**src/rtl/clip_outcode_pkg.sv**
```systemverilog
// -----------------------------------------------------------------------------
// clip_outcode_pkg
// Shared definitions for the 2D clipping stage: the screen-space point type,
// the Cohen-Sutherland outcode bit constants (also used by the line clipper)
// and small helpers for trivial accept/reject decisions on outcodes.
// -----------------------------------------------------------------------------
package clip_outcode_pkg;

  // Screen-space point, two's complement coordinates.
  typedef struct packed {
    logic signed [15:0] x;
    logic signed [15:0] y;
  } Point2D;

  // Outcode bit layout: {TOP, BOTTOM, RIGHT, LEFT}.
  localparam logic [3:0] OC_INSIDE = 4'b0000;
  localparam logic [3:0] OC_LEFT   = 4'b0001;
  localparam logic [3:0] OC_RIGHT  = 4'b0010;
  localparam logic [3:0] OC_BOTTOM = 4'b0100;
  localparam logic [3:0] OC_TOP    = 4'b1000;

  // Default clip window, edges inclusive.
  localparam int CLIP_XMIN = 0;
  localparam int CLIP_XMAX = 640;
  localparam int CLIP_YMIN = 0;
  localparam int CLIP_YMAX = 480;

  // Both endpoints inside the window: the segment needs no clipping.
  function automatic logic oc_trivial_accept(input logic [3:0] a, input logic [3:0] b);
    return ((a | b) == OC_INSIDE);
  endfunction

  // Both endpoints beyond the same edge: the segment is entirely outside.
  function automatic logic oc_trivial_reject(input logic [3:0] a, input logic [3:0] b);
    return ((a & b) != OC_INSIDE);
  endfunction

endpackage

```
**src/rtl/clip_outcode_if.sv**
```systemverilog
// -----------------------------------------------------------------------------
// clip_outcode_if
// Point-in / outcode-out bundle for the classifier.
//   p    : point to classify (driven by the master, sampled every clock)
//   code : registered outcode for the point sampled on the previous edge
// -----------------------------------------------------------------------------
interface clip_outcode_if;
  import clip_outcode_pkg::*;

  Point2D     p;
  logic [3:0] code;

  modport master (output p, input code);
  modport slave  (input p, output code);

endinterface

```
**src/rtl/clip_outcode_axis.sv**
```systemverilog
// -----------------------------------------------------------------------------
// clip_outcode_axis
// Combinational single-axis classifier against an inclusive [lo..hi] range.
//   i_v     : coordinate value (signed)
//   i_lo    : lower inclusive bound (signed)
//   i_hi    : upper inclusive bound (signed)
//   o_above : i_v > i_hi (never set together with o_below)
//   o_below : i_v < i_lo
// -----------------------------------------------------------------------------
module clip_outcode_axis (
  input  logic signed [15:0] i_v,
  input  logic signed [15:0] i_lo,
  input  logic signed [15:0] i_hi,
  output logic               o_above,
  output logic               o_below
);

  logic w_below;

  // Strict signed compares: a value on either bound counts as inside.
  // "below" wins so the two flags stay exclusive even for a degenerate range.
  always_comb begin
    w_below = 1'b0;
    o_above = 1'b0;
    if (i_v < i_lo) begin
      w_below = 1'b1;
    end else begin
      w_below = 1'b0;
    end
    if ((i_v > i_hi) && !w_below) begin
      o_above = 1'b1;
    end else begin
      o_above = 1'b0;
    end
  end

  assign o_below = w_below;

endmodule

```
**src/rtl/clip_outcode.sv**
```systemverilog
// -----------------------------------------------------------------------------
// clip_outcode
// Cohen-Sutherland region classifier. Each clock the point on bus.p is
// compared against the fixed window [XMIN..XMAX]x[YMIN..YMAX] and the 4-bit
// outcode {TOP, BOTTOM, RIGHT, LEFT} appears on bus.code one cycle later.
//   clk      : system clock, rising edge
//   rst      : asynchronous, active-high; clears the outcode immediately
//   bus.p    : point to classify (new point accepted every cycle)
//   bus.code : registered outcode
// Window bounds must satisfy XMIN<=XMAX, YMIN<=YMAX and fit in signed 16 bits.
// -----------------------------------------------------------------------------
module clip_outcode
  import clip_outcode_pkg::*;
#(
  parameter int XMIN = CLIP_XMIN,
  parameter int XMAX = CLIP_XMAX,
  parameter int YMIN = CLIP_YMIN,
  parameter int YMAX = CLIP_YMAX
) (
  input  logic          clk,
  input  logic          rst,
  clip_outcode_if.slave bus
);

  localparam logic signed [15:0] XMIN_S = 16'(XMIN);
  localparam logic signed [15:0] XMAX_S = 16'(XMAX);
  localparam logic signed [15:0] YMIN_S = 16'(YMIN);
  localparam logic signed [15:0] YMAX_S = 16'(YMAX);

  logic       w_x_above;
  logic       w_x_below;
  logic       w_y_above;
  logic       w_y_below;
  logic [3:0] w_code;
  logic [3:0] r_code;

  // X axis: below the window is LEFT, above it is RIGHT.
  clip_outcode_axis u_axis_x (
    .i_v     (bus.p.x),
    .i_lo    (XMIN_S),
    .i_hi    (XMAX_S),
    .o_above (w_x_above),
    .o_below (w_x_below)
  );

  // Y axis: below the window is BOTTOM, above it is TOP.
  clip_outcode_axis u_axis_y (
    .i_v     (bus.p.y),
    .i_lo    (YMIN_S),
    .i_hi    (YMAX_S),
    .o_above (w_y_above),
    .o_below (w_y_below)
  );

  // Axis flags land directly on their outcode bit positions.
  assign w_code = {w_y_above, w_y_below, w_x_above, w_x_below};

  // Outcode register; reset clears it without waiting for a clock edge.
  always_ff @(posedge clk or posedge rst) begin
    if (rst) begin
      r_code <= OC_INSIDE;
    end else begin
      r_code <= w_code;
    end
  end

  assign bus.code = r_code;

endmodule

```
**src/flat_wrapper.sv**
```systemverilog
// flat-port wrapper written by rule: the top's interface ports become plain ports
module clip_outcode_flat import clip_outcode_pkg::*;
#(
  parameter int XMIN = CLIP_XMIN,
  parameter int XMAX = CLIP_XMAX,
  parameter int YMIN = CLIP_YMIN,
  parameter int YMAX = CLIP_YMAX
)
  (clk, rst, bus_p, bus_code);
  clip_outcode_if bus_i ();
  input  logic clk;
  input  logic rst;
  input wire logic [$bits(bus_i.p)-1:0] bus_p;
  output wire logic [$bits(bus_i.code)-1:0] bus_code;
  assign bus_i.p = bus_p;
  assign bus_code = bus_i.code;
  clip_outcode #(.XMIN(XMIN), .XMAX(XMAX), .YMIN(YMIN), .YMAX(YMAX)) u_core (.clk(clk), .rst(rst), .bus(bus_i));
endmodule
```
**config.mk**
```make
export PLATFORM = ihp-sg13g2
export DESIGN_NAME = clip_outcode_flat
export DESIGN_NICKNAME = d
export VERILOG_FILES = /design/src/rtl/clip_outcode_pkg.sv /design/src/rtl/clip_outcode_if.sv /design/src/rtl/clip_outcode_axis.sv /design/src/rtl/clip_outcode.sv /design/src/flat_wrapper.sv
export SDC_FILE = /design/constraint.sdc
export NUM_CORES = 1
export LEC_CHECK = 0
export ABC_AREA = 1
export BUFFER_PORTS_ARGS = -buffer_cell sg13g2_buf_2
export CELL_PAD_IN_SITES_DETAIL_PLACEMENT = 2
export CELL_PAD_IN_SITES_GLOBAL_PLACEMENT = 2
export CORE_ASPECT_RATIO = 0.9
export CORE_MARGIN = 22
export CORE_UTILIZATION = 30
export CTS_CLUSTER_DIAMETER = 120
export DETAILED_ROUTE_END_ITERATION = 10
export GPL_ROUTABILITY_DRIVEN = 1
export PLACE_DENSITY = 0.82
export SYNTH_ARGS = -nofsm -noshare
export SYNTH_HDL_FRONTEND = slang
export SYNTH_HIERARCHICAL = 1
export SYNTH_SLANG_ARGS = --single-unit
```
**constraint.sdc**
```tcl
create_clock -name clk -period 0.9 [get_ports clk]
set_clock_uncertainty 0.1 [all_clocks]
set_input_delay 0.045 -clock clk [delete_from_list [all_inputs] [get_ports clk]]
set_output_delay 0.045 -clock clk [all_outputs]
set_load 0.03 [all_outputs]
```
==> results of run 1 <==
==> per-stage QoR <==
stage | util, % | area [µm²] | setup slack (ns) | instances | hold slack, ns
after floorplan | - | 3400 | 0.0281 | 413 | 0.0606
after detailed placement | 48.4 | 4140 | -0.202 | 505 | 0.183
after global placement | 48.4 | 4140 | -0.121 | 505 | 0.174
==> logic make-up after synthesis <==
logic type	synth area share, %
other	0.554
XOR/XNOR	2.22
flip-flops	7.48
AND/OR/NAND/NOR	55.8
buffers and inverters	17.3
AO/OA/AOI/OAI	16.6
==> reports/qor.yml, run 1 <==
status:
  status: "aborted with a tool error"
  stop_stage: "4_1_cts"
  stop_error: "[ERROR DPL-0033] detailed placement checks failed during check placement."
yosys:
  yosysMostFrequentCell: "nand2_1"
  yosys_warnings: 6
  yosys_register_bits: 4
  netlist_area_um2: 2620
  synth_area_leader_cell: "nand2_1"
  yosys-top-cells-area: "nand2_1 19%, inv_1 14%, nor2_1 10%"
  synthTopCellsByCount: "70 x nand2_1, 66 x inv_1, 36 x nor2_1"
  seq_area_frac_synth_pct: 7.48
  synth_area_per_cell_um2: 8.59
  synth_ff_type: "dfrbpq_1"
  synth_cells: 305
  yosysTopAreaCellShare_pct: 19.4
  synth.distinct_cells: 22
clock_tree:
  cts_buffers: 3
  clk_path_buf_depth: 2
  cts_root_buffer: "buf_4"
  holdBufCountCts: 0
  cts.htree.levels: 1
  post_cts_resized: 16
  post-cts-setup-buffers: 9
  cts_sinks: 4
floorplan:
  fp-row-count: 23
  initial_utilization_pct: 30.6
  die_w_um: 143
  dieHeight_um: 133
  boundaryPins: 38
place:
  numPortBuffers: 37
  place.detailed.hpwl_um: 8000
  place_congestion: 0.484
==> inputs of run 2 (changes only) <==
--- a/config.mk
+++ b/config.mk
@@ -7,15 +7,11 @@
 export LEC_CHECK = 0
 export ABC_AREA = 1
 export BUFFER_PORTS_ARGS = -buffer_cell sg13g2_buf_2
-export CELL_PAD_IN_SITES_DETAIL_PLACEMENT = 2
-export CELL_PAD_IN_SITES_GLOBAL_PLACEMENT = 2
-export CORE_ASPECT_RATIO = 0.9
-export CORE_MARGIN = 22
-export CORE_UTILIZATION = 30
-export CTS_CLUSTER_DIAMETER = 120
+export CORE_AREA = 22 22 113 116
 export DETAILED_ROUTE_END_ITERATION = 10
+export DIE_AREA = 0 0 135 138
 export GPL_ROUTABILITY_DRIVEN = 1
-export PLACE_DENSITY = 0.82
+export PLACE_DENSITY_LB_ADDON = 0.15
 export SYNTH_ARGS = -nofsm -noshare
 export SYNTH_HDL_FRONTEND = slang
 export SYNTH_HIERARCHICAL = 1
==> run 2 against run 1 <==
The flow now finishes, with violations (setup timing); area after synthesis stayed put; synthesized cell count stayed put.
==> reports/qor.yml, run 2 <==
floorplan:
  dieArea_um2: 18600
  die_w_um: 135
  fp-row-count: 24
  dieHeight_um: 138
  boundaryPins: 38
  core_area_um2: 8230
  initial_utilization_pct: 31.8
  nWellTaps: 0
yosys:
  synth_ff_type: "dfrbpq_1"
  netlist_area_um2: 2620
  yosys_register_bits: 4
  synth_area_leader_cell: "nand2_1"
  synthTopCellsByCount: "70 x nand2_1, 66 x inv_1, 36 x nor2_1"
  synth_area_per_cell_um2: 8.59
  yosys_warnings: 6
  yosysTopAreaCellShare_pct: 19.4
  yosys-top-cells-area: "nand2_1 19%, inv_1 14%, nor2_1 10%"
  synth_cells: 305
  yosysMostFrequentCell: "nand2_1"
  seq_area_frac_synth_pct: 7.48
  synth.distinct_cells: 22
power:
  power_mw: 1.00
  p_int_uw: 655
  cellPowerDensity_nw_per_um2: 227
  power_frac_seq_pct: 26.6
  ir_worst_vdd_uv: 2430
  comb_power_share_pct: 57.2
  pwr-share-clk_pct: 16.2
  power.leakage_nw: 245
  p_sw_uw: 348
  p_sw_share_pct: 34.7
worst_setup_path:
  end_kind: "flop"
  cp_max_fo: 2
  setup.worst_path.class: "primary input to flop"
  crit_arrival_ns: 0.85
  required_ns: 0.83
  startpoint_type: "primary input"
cells_and_area:
  num_antenna_cells: 0
  nets: 552
  largest_reg_flops: 4
  syn2layout_area_growth_pct: 68.5
  mostFrequentLayoutCell: "tielo"
  layout-drive-gt1-share_pct: 13.4
  final_cell_mix: "99 x tielo, 69 x nand2_1, 66 x inv_1"
grt:
  grt_pass1_vias: 1864
  overflow: 0
  grt_start_max_net_pins: 5
  antenna_found_initial: 0
  grt_usage_pct: 4.14
  grt_first_pass_wirelength_um: 9240
clock_tree:
  cts_buffers: 3
  holdBufCountCts: 0
  clk_path_buf_depth: 2
  cts.htree.levels: 1
  tritoncts: "built"
  path_clk_slew_ns: 0.03
  cts_root_buffer: "buf_4"
  cts_sinks: 4
detailed_routing:
  wl_per_cell_um: 11.0
  drc: 0
  drt-initial-drc-count: 59
  postRouteAntennaNets: 0
  vias_per_cell: 3.72
  vias: 1917
  totalWireLength_um: 5700
  first_pass_iters: 4
timing:
  fin_crit_sh_pct: 102
  fin_crit_ns: 0.919
  tightestPinTransition_ns: 0.163
  fin_ws_ns: -0.0192
  finalMaxSlewViolations: 0
  finalSetupViolCount: 1
  rsz0062_at_grt: "true"
  hold_violations: 0
  max_clock_freq_mhz: 1090
  tns_ns: -0.0192
  fanout_violations: 0
  hold_ws_ns: 0.0190
  slew_headroom_pct: 93.5
place:
  place.detailed.hpwl_um: 5120
  numPortBuffers: 37
  pre_cts_ws_ns: -0.155
  place_congestion: 0.500
status:
  status: "finished with violations"
  violations: "setup timing"
hold_path:
  hold_class: "primary input to async pin"
run:
  cap_violations: 0
-- run 2: cell counts after synthesis --
Identical to the previous run, type by type.
-- run 2: path summary, 6_finish.rpt --
kind	from	end	cells after the start
max in group asynchronous	rst	u_core/bus.code[3]	2
min in group clk	bus_p[31]	u_core/bus.code[0]	4
max	bus_p[13]	u_core/bus.code[3]	10
min	rst	u_core/bus.code[1]	2
-- run 2: repair_timing --
item | CTS | global route
endpoints found under the setup margin | 0 | 3
resized for setup | 0 | 14
setup buffers | 0 | 7
hold endpoints to repair | 0 | 0
-- run 2: kinds of logic after synthesis --
group / after synthesis / synth area share (%)
other cells: 2 / 0.554
simple gates: 174 / 55.8
compound gates: 44 / 16.6
buf+inv: 77 / 17.3
xor+xnor: 4 / 2.22
flops: 4 / 7.48
-- run 2: layer usage --
layer,vias up,wire (µm),global-route usage (%)
Metal3,10,2240,6.55
Metal5,-,0,0
Metal2,648,3400,10.4
Metal1,1259,-,-
Metal4,0,52,0
-- run 2: worst max-delay path, cell delays in order --
cell,delay (ns)
buf_16,0.06
inv_8,0.02
o21ai_1,0.09
nor3_2,0.14
inv_2,0.05
nor4_2,0.14
nor2b_2,0.15
nand2_2,0.05
nand2_1,0.03
nor2b_1,0.08
-- run 2: layout make-up --
| type | count | area [µm²] |
|---|---|---|
| inverters | 77 | 468 |
| multi-input cells | 222 | 1970 |
| fillers | 565 | 3820 |
| tie cells | 110 | 798 |
| clock buffers | 3 | 43.5 |
| flip-flops and latches | 4 | 196 |
| repair buffers | 100 | 938 |
-- run 2: power groups by stage --
stage	clock, mW	sequential, mW	combinational (mW)
3_3_place_gp	0	0.269	0.505
2_1_floorplan	0	0.285	0.314
4_1_cts	0.166	0.267	0.512
3_5_place_dp	0	0.269	0.511
6_report	0.162	0.267	0.574
5_1_grt	0.171	0.268	0.655
-- run 2: per-stage QoR --
stage | area [µm²] | utilization (%) | std cells
2_1_floorplan | 3400 | - | 413
3_3_place_gp | 4150 | 50.4 | 506
3_5_place_dp | 4150 | 50.4 | 506
4_1_cts | 4190 | 50.9 | 509
5_1_grt | 4410 | 53.6 | 516
6_report | 4410 | 53.6 | 516
(Power assumes the default switching activity.)
==> inputs of run 3 (changes only) <==
--- a/config.mk
+++ b/config.mk
@@ -16,3 +16,4 @@
 export SYNTH_HDL_FRONTEND = slang
 export SYNTH_HIERARCHICAL = 1
 export SYNTH_SLANG_ARGS = --single-unit
+export TNS_END_PERCENT = 50
==> run 3 against run 2 <==
The run still ends with setup timing unresolved; global-route usage unchanged; setup slack better by 0.011 ns; largest power group unchanged; sequential power barely moved; total power decreased by 2.1%; via count is the same; core utilization down 1.4 points; cell count down 0.78%; critical endpoint unchanged; highest routed layer unchanged; fmax up 1.2%; sequential share of layout area increased by 0.12 points; wire length down 1.4%.
==> reports/qor.yml, run 3 (synthesis results as in run 2) <==
cells_and_area:
  final-seq-area_um2: 196
  largest_reg_flops: 4
  finalInstanceArea_um2: 4300
  final_cell_mix: "99 x tielo, 69 x nand2_1, 66 x inv_1"
  layout-drive-gt1-share_pct: 13.3
  multi_input_area_um2: 1970
  syn2layout_area_growth_pct: 64.2
  fillers: 576
  layoutNonFillerInstCount: 512
  finish.utilization_pct: 52.3
  nets: 548
  mostFrequentLayoutCell: "tielo"
  num_antenna_cells: 0
worst_setup_path:
  cp_max_fo: 4
  cpMaxStageDelayCell: "nor2b_2"
  crit_arrival_ns: 0.84
  crit_chain: "buf_16 -> nand2_2 -> o21ai_1 -> nor3_2 -> inv_2 -> nor4_2 -> nor2b_2 -> nand2_2 -> nand2_1 -> nor2b_1"
  cpMostUsedCell: "nand2_2"
  slowest_delay_ns: 0.15
  setup.worst_path.class: "primary input to flop"
  startpoint_type: "primary input"
  required_ns: 0.83
  end_kind: "flop"
power:
  power_uw: 982
  cellPowerDensity_nw_per_um2: 228
  power_frac_seq_pct: 27.2
  ir_worst_vdd_uv: 2470
  power.leakage_nw: 249
  p_int_uw: 636
  p_sw_share_pct: 35.2
  pwr-share-clk_pct: 16.5
  comb_power_share_pct: 56.3
  p_sw_uw: 346
detailed_routing:
  drt-initial-drc-count: 63
  postRouteAntennaNets: 0
  dr_wl_metal3_um: 2240
  wl_per_cell_um: 11.0
  first_pass_iters: 4
  vias: 1917
  wl_metal2_um: 3370
  vias_per_cell: 3.74
  topRoutingLayerUsed: "Metal4"
  metal4_length_um: 11
  totalWireLength_um: 5620
  drc: 0
grt:
  grt_start_max_net_pins: 5
  grt_pass1_vias: 1864
  grt_usage_pct: 4.14
  grt_first_pass_wirelength_um: 9240
  antenna_found_initial: 0
  overflow: 0
place:
  dpl.cell_count: 506
  place.detailed.hpwl_um: 5120
  place_congestion: 0.500
  placed_area_um2: 4150
  numPortBuffers: 37
  pre_cts_ws_ns: -0.155
timing:
  slew_headroom_pct: 94.0
  fin_crit_sh_pct: 101
  hold_ws_ns: 0.0182
  fin_crit_ns: 0.908
  tns_ns: -0.00849
  tightestPinTransition_ns: 0.149
  finalSetupViolCount: 1
  fanout_violations: 0
  max_clock_freq_mhz: 1100
  fin_ws_ns: -0.00849
  finalMaxSlewViolations: 0
  hold_violations: 0
  rsz0062_at_grt: "true"
floorplan:
  dieArea_um2: 18600
  fp-row-count: 24
  nWellTaps: 0
  core_area_um2: 8230
  boundaryPins: 38
  dieHeight_um: 138
  initial_utilization_pct: 31.8
  die_w_um: 135
clock_tree:
  holdBufCountCts: 0
  path_clk_slew_ns: 0.03
  cts.htree.levels: 1
  cts_root_buffer: "buf_4"
  cts_buffers: 3
  cts_sinks: 4
  clk_path_buf_depth: 2
  tritoncts: "built"
status:
  violations: "setup timing"
  status: "finished with violations"
run:
  cap_violations: 0
hold_path:
  hold_class: "primary input to async pin"
==> run 3: cell types whose count changed in the layout (fill, tap and decap cells not counted) <==
cell	delta
inv_8	-1
buf_16	-2
buf_1	-4
inv_4	+1
nor2b_2	-1
nor2b_1	+1
buf_2	+2
==> run 3: layout make-up <==
cell class / count / share of cell area (%)
repair buffers: 96 / 19.4
tie cells: 110 / 18.6
clock buffers: 3 / 1.01
multi-input cells: 222 / 45.7
inverters: 77 / 10.7
flip-flops and latches: 4 / 4.56
==> run 3: power groups by stage <==
stage / clock network (mW) / registers (mW) / logic (mW)
after floorplan: 0 / 0.285 / 0.314
after global placement: 0 / 0.269 / 0.505
after detailed placement: 0 / 0.269 / 0.511
after CTS: 0.166 / 0.267 / 0.512
after global routing: 0.171 / 0.268 / 0.632
final: 0.162 / 0.267 / 0.553
==> run 3: final timing paths <==
check,to,cells past startpoint,from,slack [ns]
max in group asynchronous,u_core/bus.code[3],2,rst,0.66
worst min-delay path,u_core/bus.code[1],2,rst,0.02
min in group clk,u_core/bus.code[0],4,bus_p[31],0.07
worst max-delay path,u_core/bus.code[3],10,bus_p[14],-0.008
==> run 3: routing by layer <==
metal | GRT usage [%] | vias up
Metal1 | - | 1254
Metal2 | 10.4 | 657
Metal3 | 6.55 | 6
Metal4 | 0 | 0
Metal5 | 0 | -
==> run 3: critical path: cells and delay by family <==
family          cells  cell delay, ns
simple gates        7            0.61
compound gates      1            0.08
buf+inv             2            0.11
==> run 3: timing repair <==
item,in CTS,in global routing
setup buffers,0,3
resized for setup,0,8
endpoints found under the setup margin,0,3
==> inputs of run 4 (changes only) <==
==> constraint.sdc (replaced) <==
create_clock -name clk -period 0.8 [get_ports clk]
set_clock_uncertainty 0.1 [all_clocks]
set_input_delay 0 -clock clk [delete_from_list [all_inputs] [get_ports clk]]
set_output_delay 0 -clock clk [all_outputs]
set_load 0.03 [all_outputs]
==> run 4 against run 3 <==
The run still ends with setup timing unresolved; via count increased by 0.57%; flip-flop and latch count unchanged; clock power increased by 13%.
==> reports/qor.yml, run 4 (synthesis results as in run 2) <==
status:
  status: "finished with violations"
  violations: "setup timing"
clock_tree:
  tritoncts: "built"
  path_clk_slew_ns: 0.03
  cts_root_buffer: "buf_4"
  cts_sinks: 4
  clk_path_buf_depth: 2
  cts.htree.levels: 1
  post-cts-setup-buffers: 0
  cts_buffers: 3
floorplan:
  die_w_um: 135
  nWellTaps: 0
  dieArea_um2: 18600
  initial_utilization_pct: 31.8
  boundaryPins: 38
  fp-row-count: 24
  dieHeight_um: 138
  core_area_um2: 8230
timing:
  fin_ws_ns: -0.000380
  tightestPinTransition_ns: 0.195
  finalMaxSlewViolations: 0
  rsz0062_at_grt: "true"
  fin_crit_ns: 0.800
  finalSetupViolCount: 1
  tns_ns: -0.000380
  hold_violations: 0
  fanout_violations: 0
  hold_ws_ns: 0.0141
  slew_headroom_pct: 92.2
  fin_crit_sh_pct: 100
  max_clock_freq_mhz: 1250
grt:
  grt_pass1_vias: 1859
  grt_usage_pct: 4.09
  grt_first_pass_wirelength_um: 9040
  overflow: 0
  grt_start_max_net_pins: 5
  antenna_found_initial: 0
place:
  place_congestion: 0.500
  numPortBuffers: 37
  place.detailed.hpwl_um: 5110
hold_path:
  holdPathEnd: "u_core/bus.code[2]"
  holdCritStartpoint: "bus_p[15]"
  min_path_cells: 4
  hold_class: "primary input to flop"
power:
  p_sw_uw: 386
  power_mw: 1.10
  power.leakage_nw: 248
  ir_worst_vdd_uv: 2510
  comb_power_share_pct: 56.0
  p_int_uw: 712
  p_sw_share_pct: 35.1
  pwr-share-clk_pct: 16.7
  cellPowerDensity_nw_per_um2: 256
  power_frac_seq_pct: 27.4
cells_and_area:
  num_antenna_cells: 0
  largest_reg_flops: 4
  layout-drive-gt1-share_pct: 13.6
  syn2layout_area_growth_pct: 63.8
  mostFrequentLayoutCell: "tielo"
  finish.utilization_pct: 52.1
  fillers: 577
  nets: 551
  final_cell_mix: "99 x tielo, 69 x nand2_1, 66 x inv_1"
detailed_routing:
  postRouteAntennaNets: 0
  drt-initial-drc-count: 56
  drc: 0
  vias_per_cell: 3.74
  wl_per_cell_um: 10.6
  totalWireLength_um: 5470
  first_pass_iters: 4
  vias: 1928
worst_setup_path:
  cp_max_fo: 2
  setup.worst_path.class: "primary input to flop"
  crit_chain: "buf_2 -> inv_4 -> o21ai_1 -> nor3_2 -> inv_2 -> nor4_2 -> nor2b_1 -> nand2_1 -> nand2_1 -> nor2b_1"
  cpMaxStageDelayCell: "nor2b_1"
  crit_arrival_ns: 0.73
  slowest_delay_ns: 0.13
  startpoint_type: "primary input"
  required_ns: 0.73
  end_kind: "flop"
run:
  cap_violations: 0
-- run 4: cell types whose count changed in the layout (fill, tap and decap cells not counted), sizes merged --
| cell | before | now |
|---|---|---|
| buf | 99 | 101 |
| dlygate4sd3 | 0 | 1 |
-- run 4: final cells by class --
| cell class | count | area, µm² | area share, % |
|---|---|---|---|
| Inverter | 77 | 454 | 10.6 |
| Sequential cell | 4 | 196 | 4.57 |
| Tie cell | 110 | 798 | 18.6 |
| Multi-Input combinational cell | 222 | 1970 | 46.0 |
| Timing Repair Buffer | 99 | 826 | 19.2 |
| Clock buffer | 3 | 43.5 | 1.01 |
-- run 4: stage by stage --
stage,cells,area (µm²),setup WS [ns]
after floorplan,413,3400,-0.0269
after global placement,511,4180,-0.139
after detailed placement,511,4180,-0.168
after CTS,515,4260,-0.00871
after global routing,515,4290,-0.0890
final,515,4290,-0.000380
-- run 4: worst max-delay path, delay by kind of cell --
kind	cells	cell delay, ns
and+or+nand+nor	6	0.50
AOI/OAI and AO/OA	1	0.08
buffers and inverters	3	0.16
-- run 4: what timing repair did --
item                                   4_1_cts  5_1_grt
setup endpoints to repair                    2        4
pin swaps                                    0        2
hold buffers                                 1        0
gates cloned                                 0        0
endpoints found under the hold margin        4        0
resized for setup                            1        5
-- run 4: power by group through the flow --
stage	Clock, mW	Sequential [mW]	Combinational, mW
2_1_floorplan	0	0.321	0.353
3_3_place_gp	0	0.303	0.575
3_5_place_dp	0	0.303	0.581
4_1_cts	0.187	0.301	0.588
5_1_grt	0.196	0.301	0.705
6_report	0.183	0.300	0.615
-- run 4: how the worst max path moves through the flow --
stage,start,endpoint,slack [ns],cells past startpoint
5_1_grt,bus_p[13],u_core/bus.code[3],-0.09,8
3_3_place_gp,bus_p[13],u_core/bus.code[3],-0.14,10
4_1_cts,bus_p[29],u_core/bus.code[1],-0.009,10
6_report,bus_p[29],u_core/bus.code[1],-0.0004,10
2_1_floorplan,bus_p[29],u_core/bus.code[1],-0.03,9
3_5_place_dp,bus_p[29],u_core/bus.code[1],-0.17,10
-- run 4: routing by layer --
| metal | up-vias | track usage [%] | wire (µm) |
|---|---|---|---|
| Metal1 | 1260 | - | - |
| Metal2 | 658 | 10.1 | 3220 |
| Metal3 | 10 | 6.64 | 2210 |
| Metal4 | 0 | 0 | 31 |
| Metal5 | - | 0 | 0 |
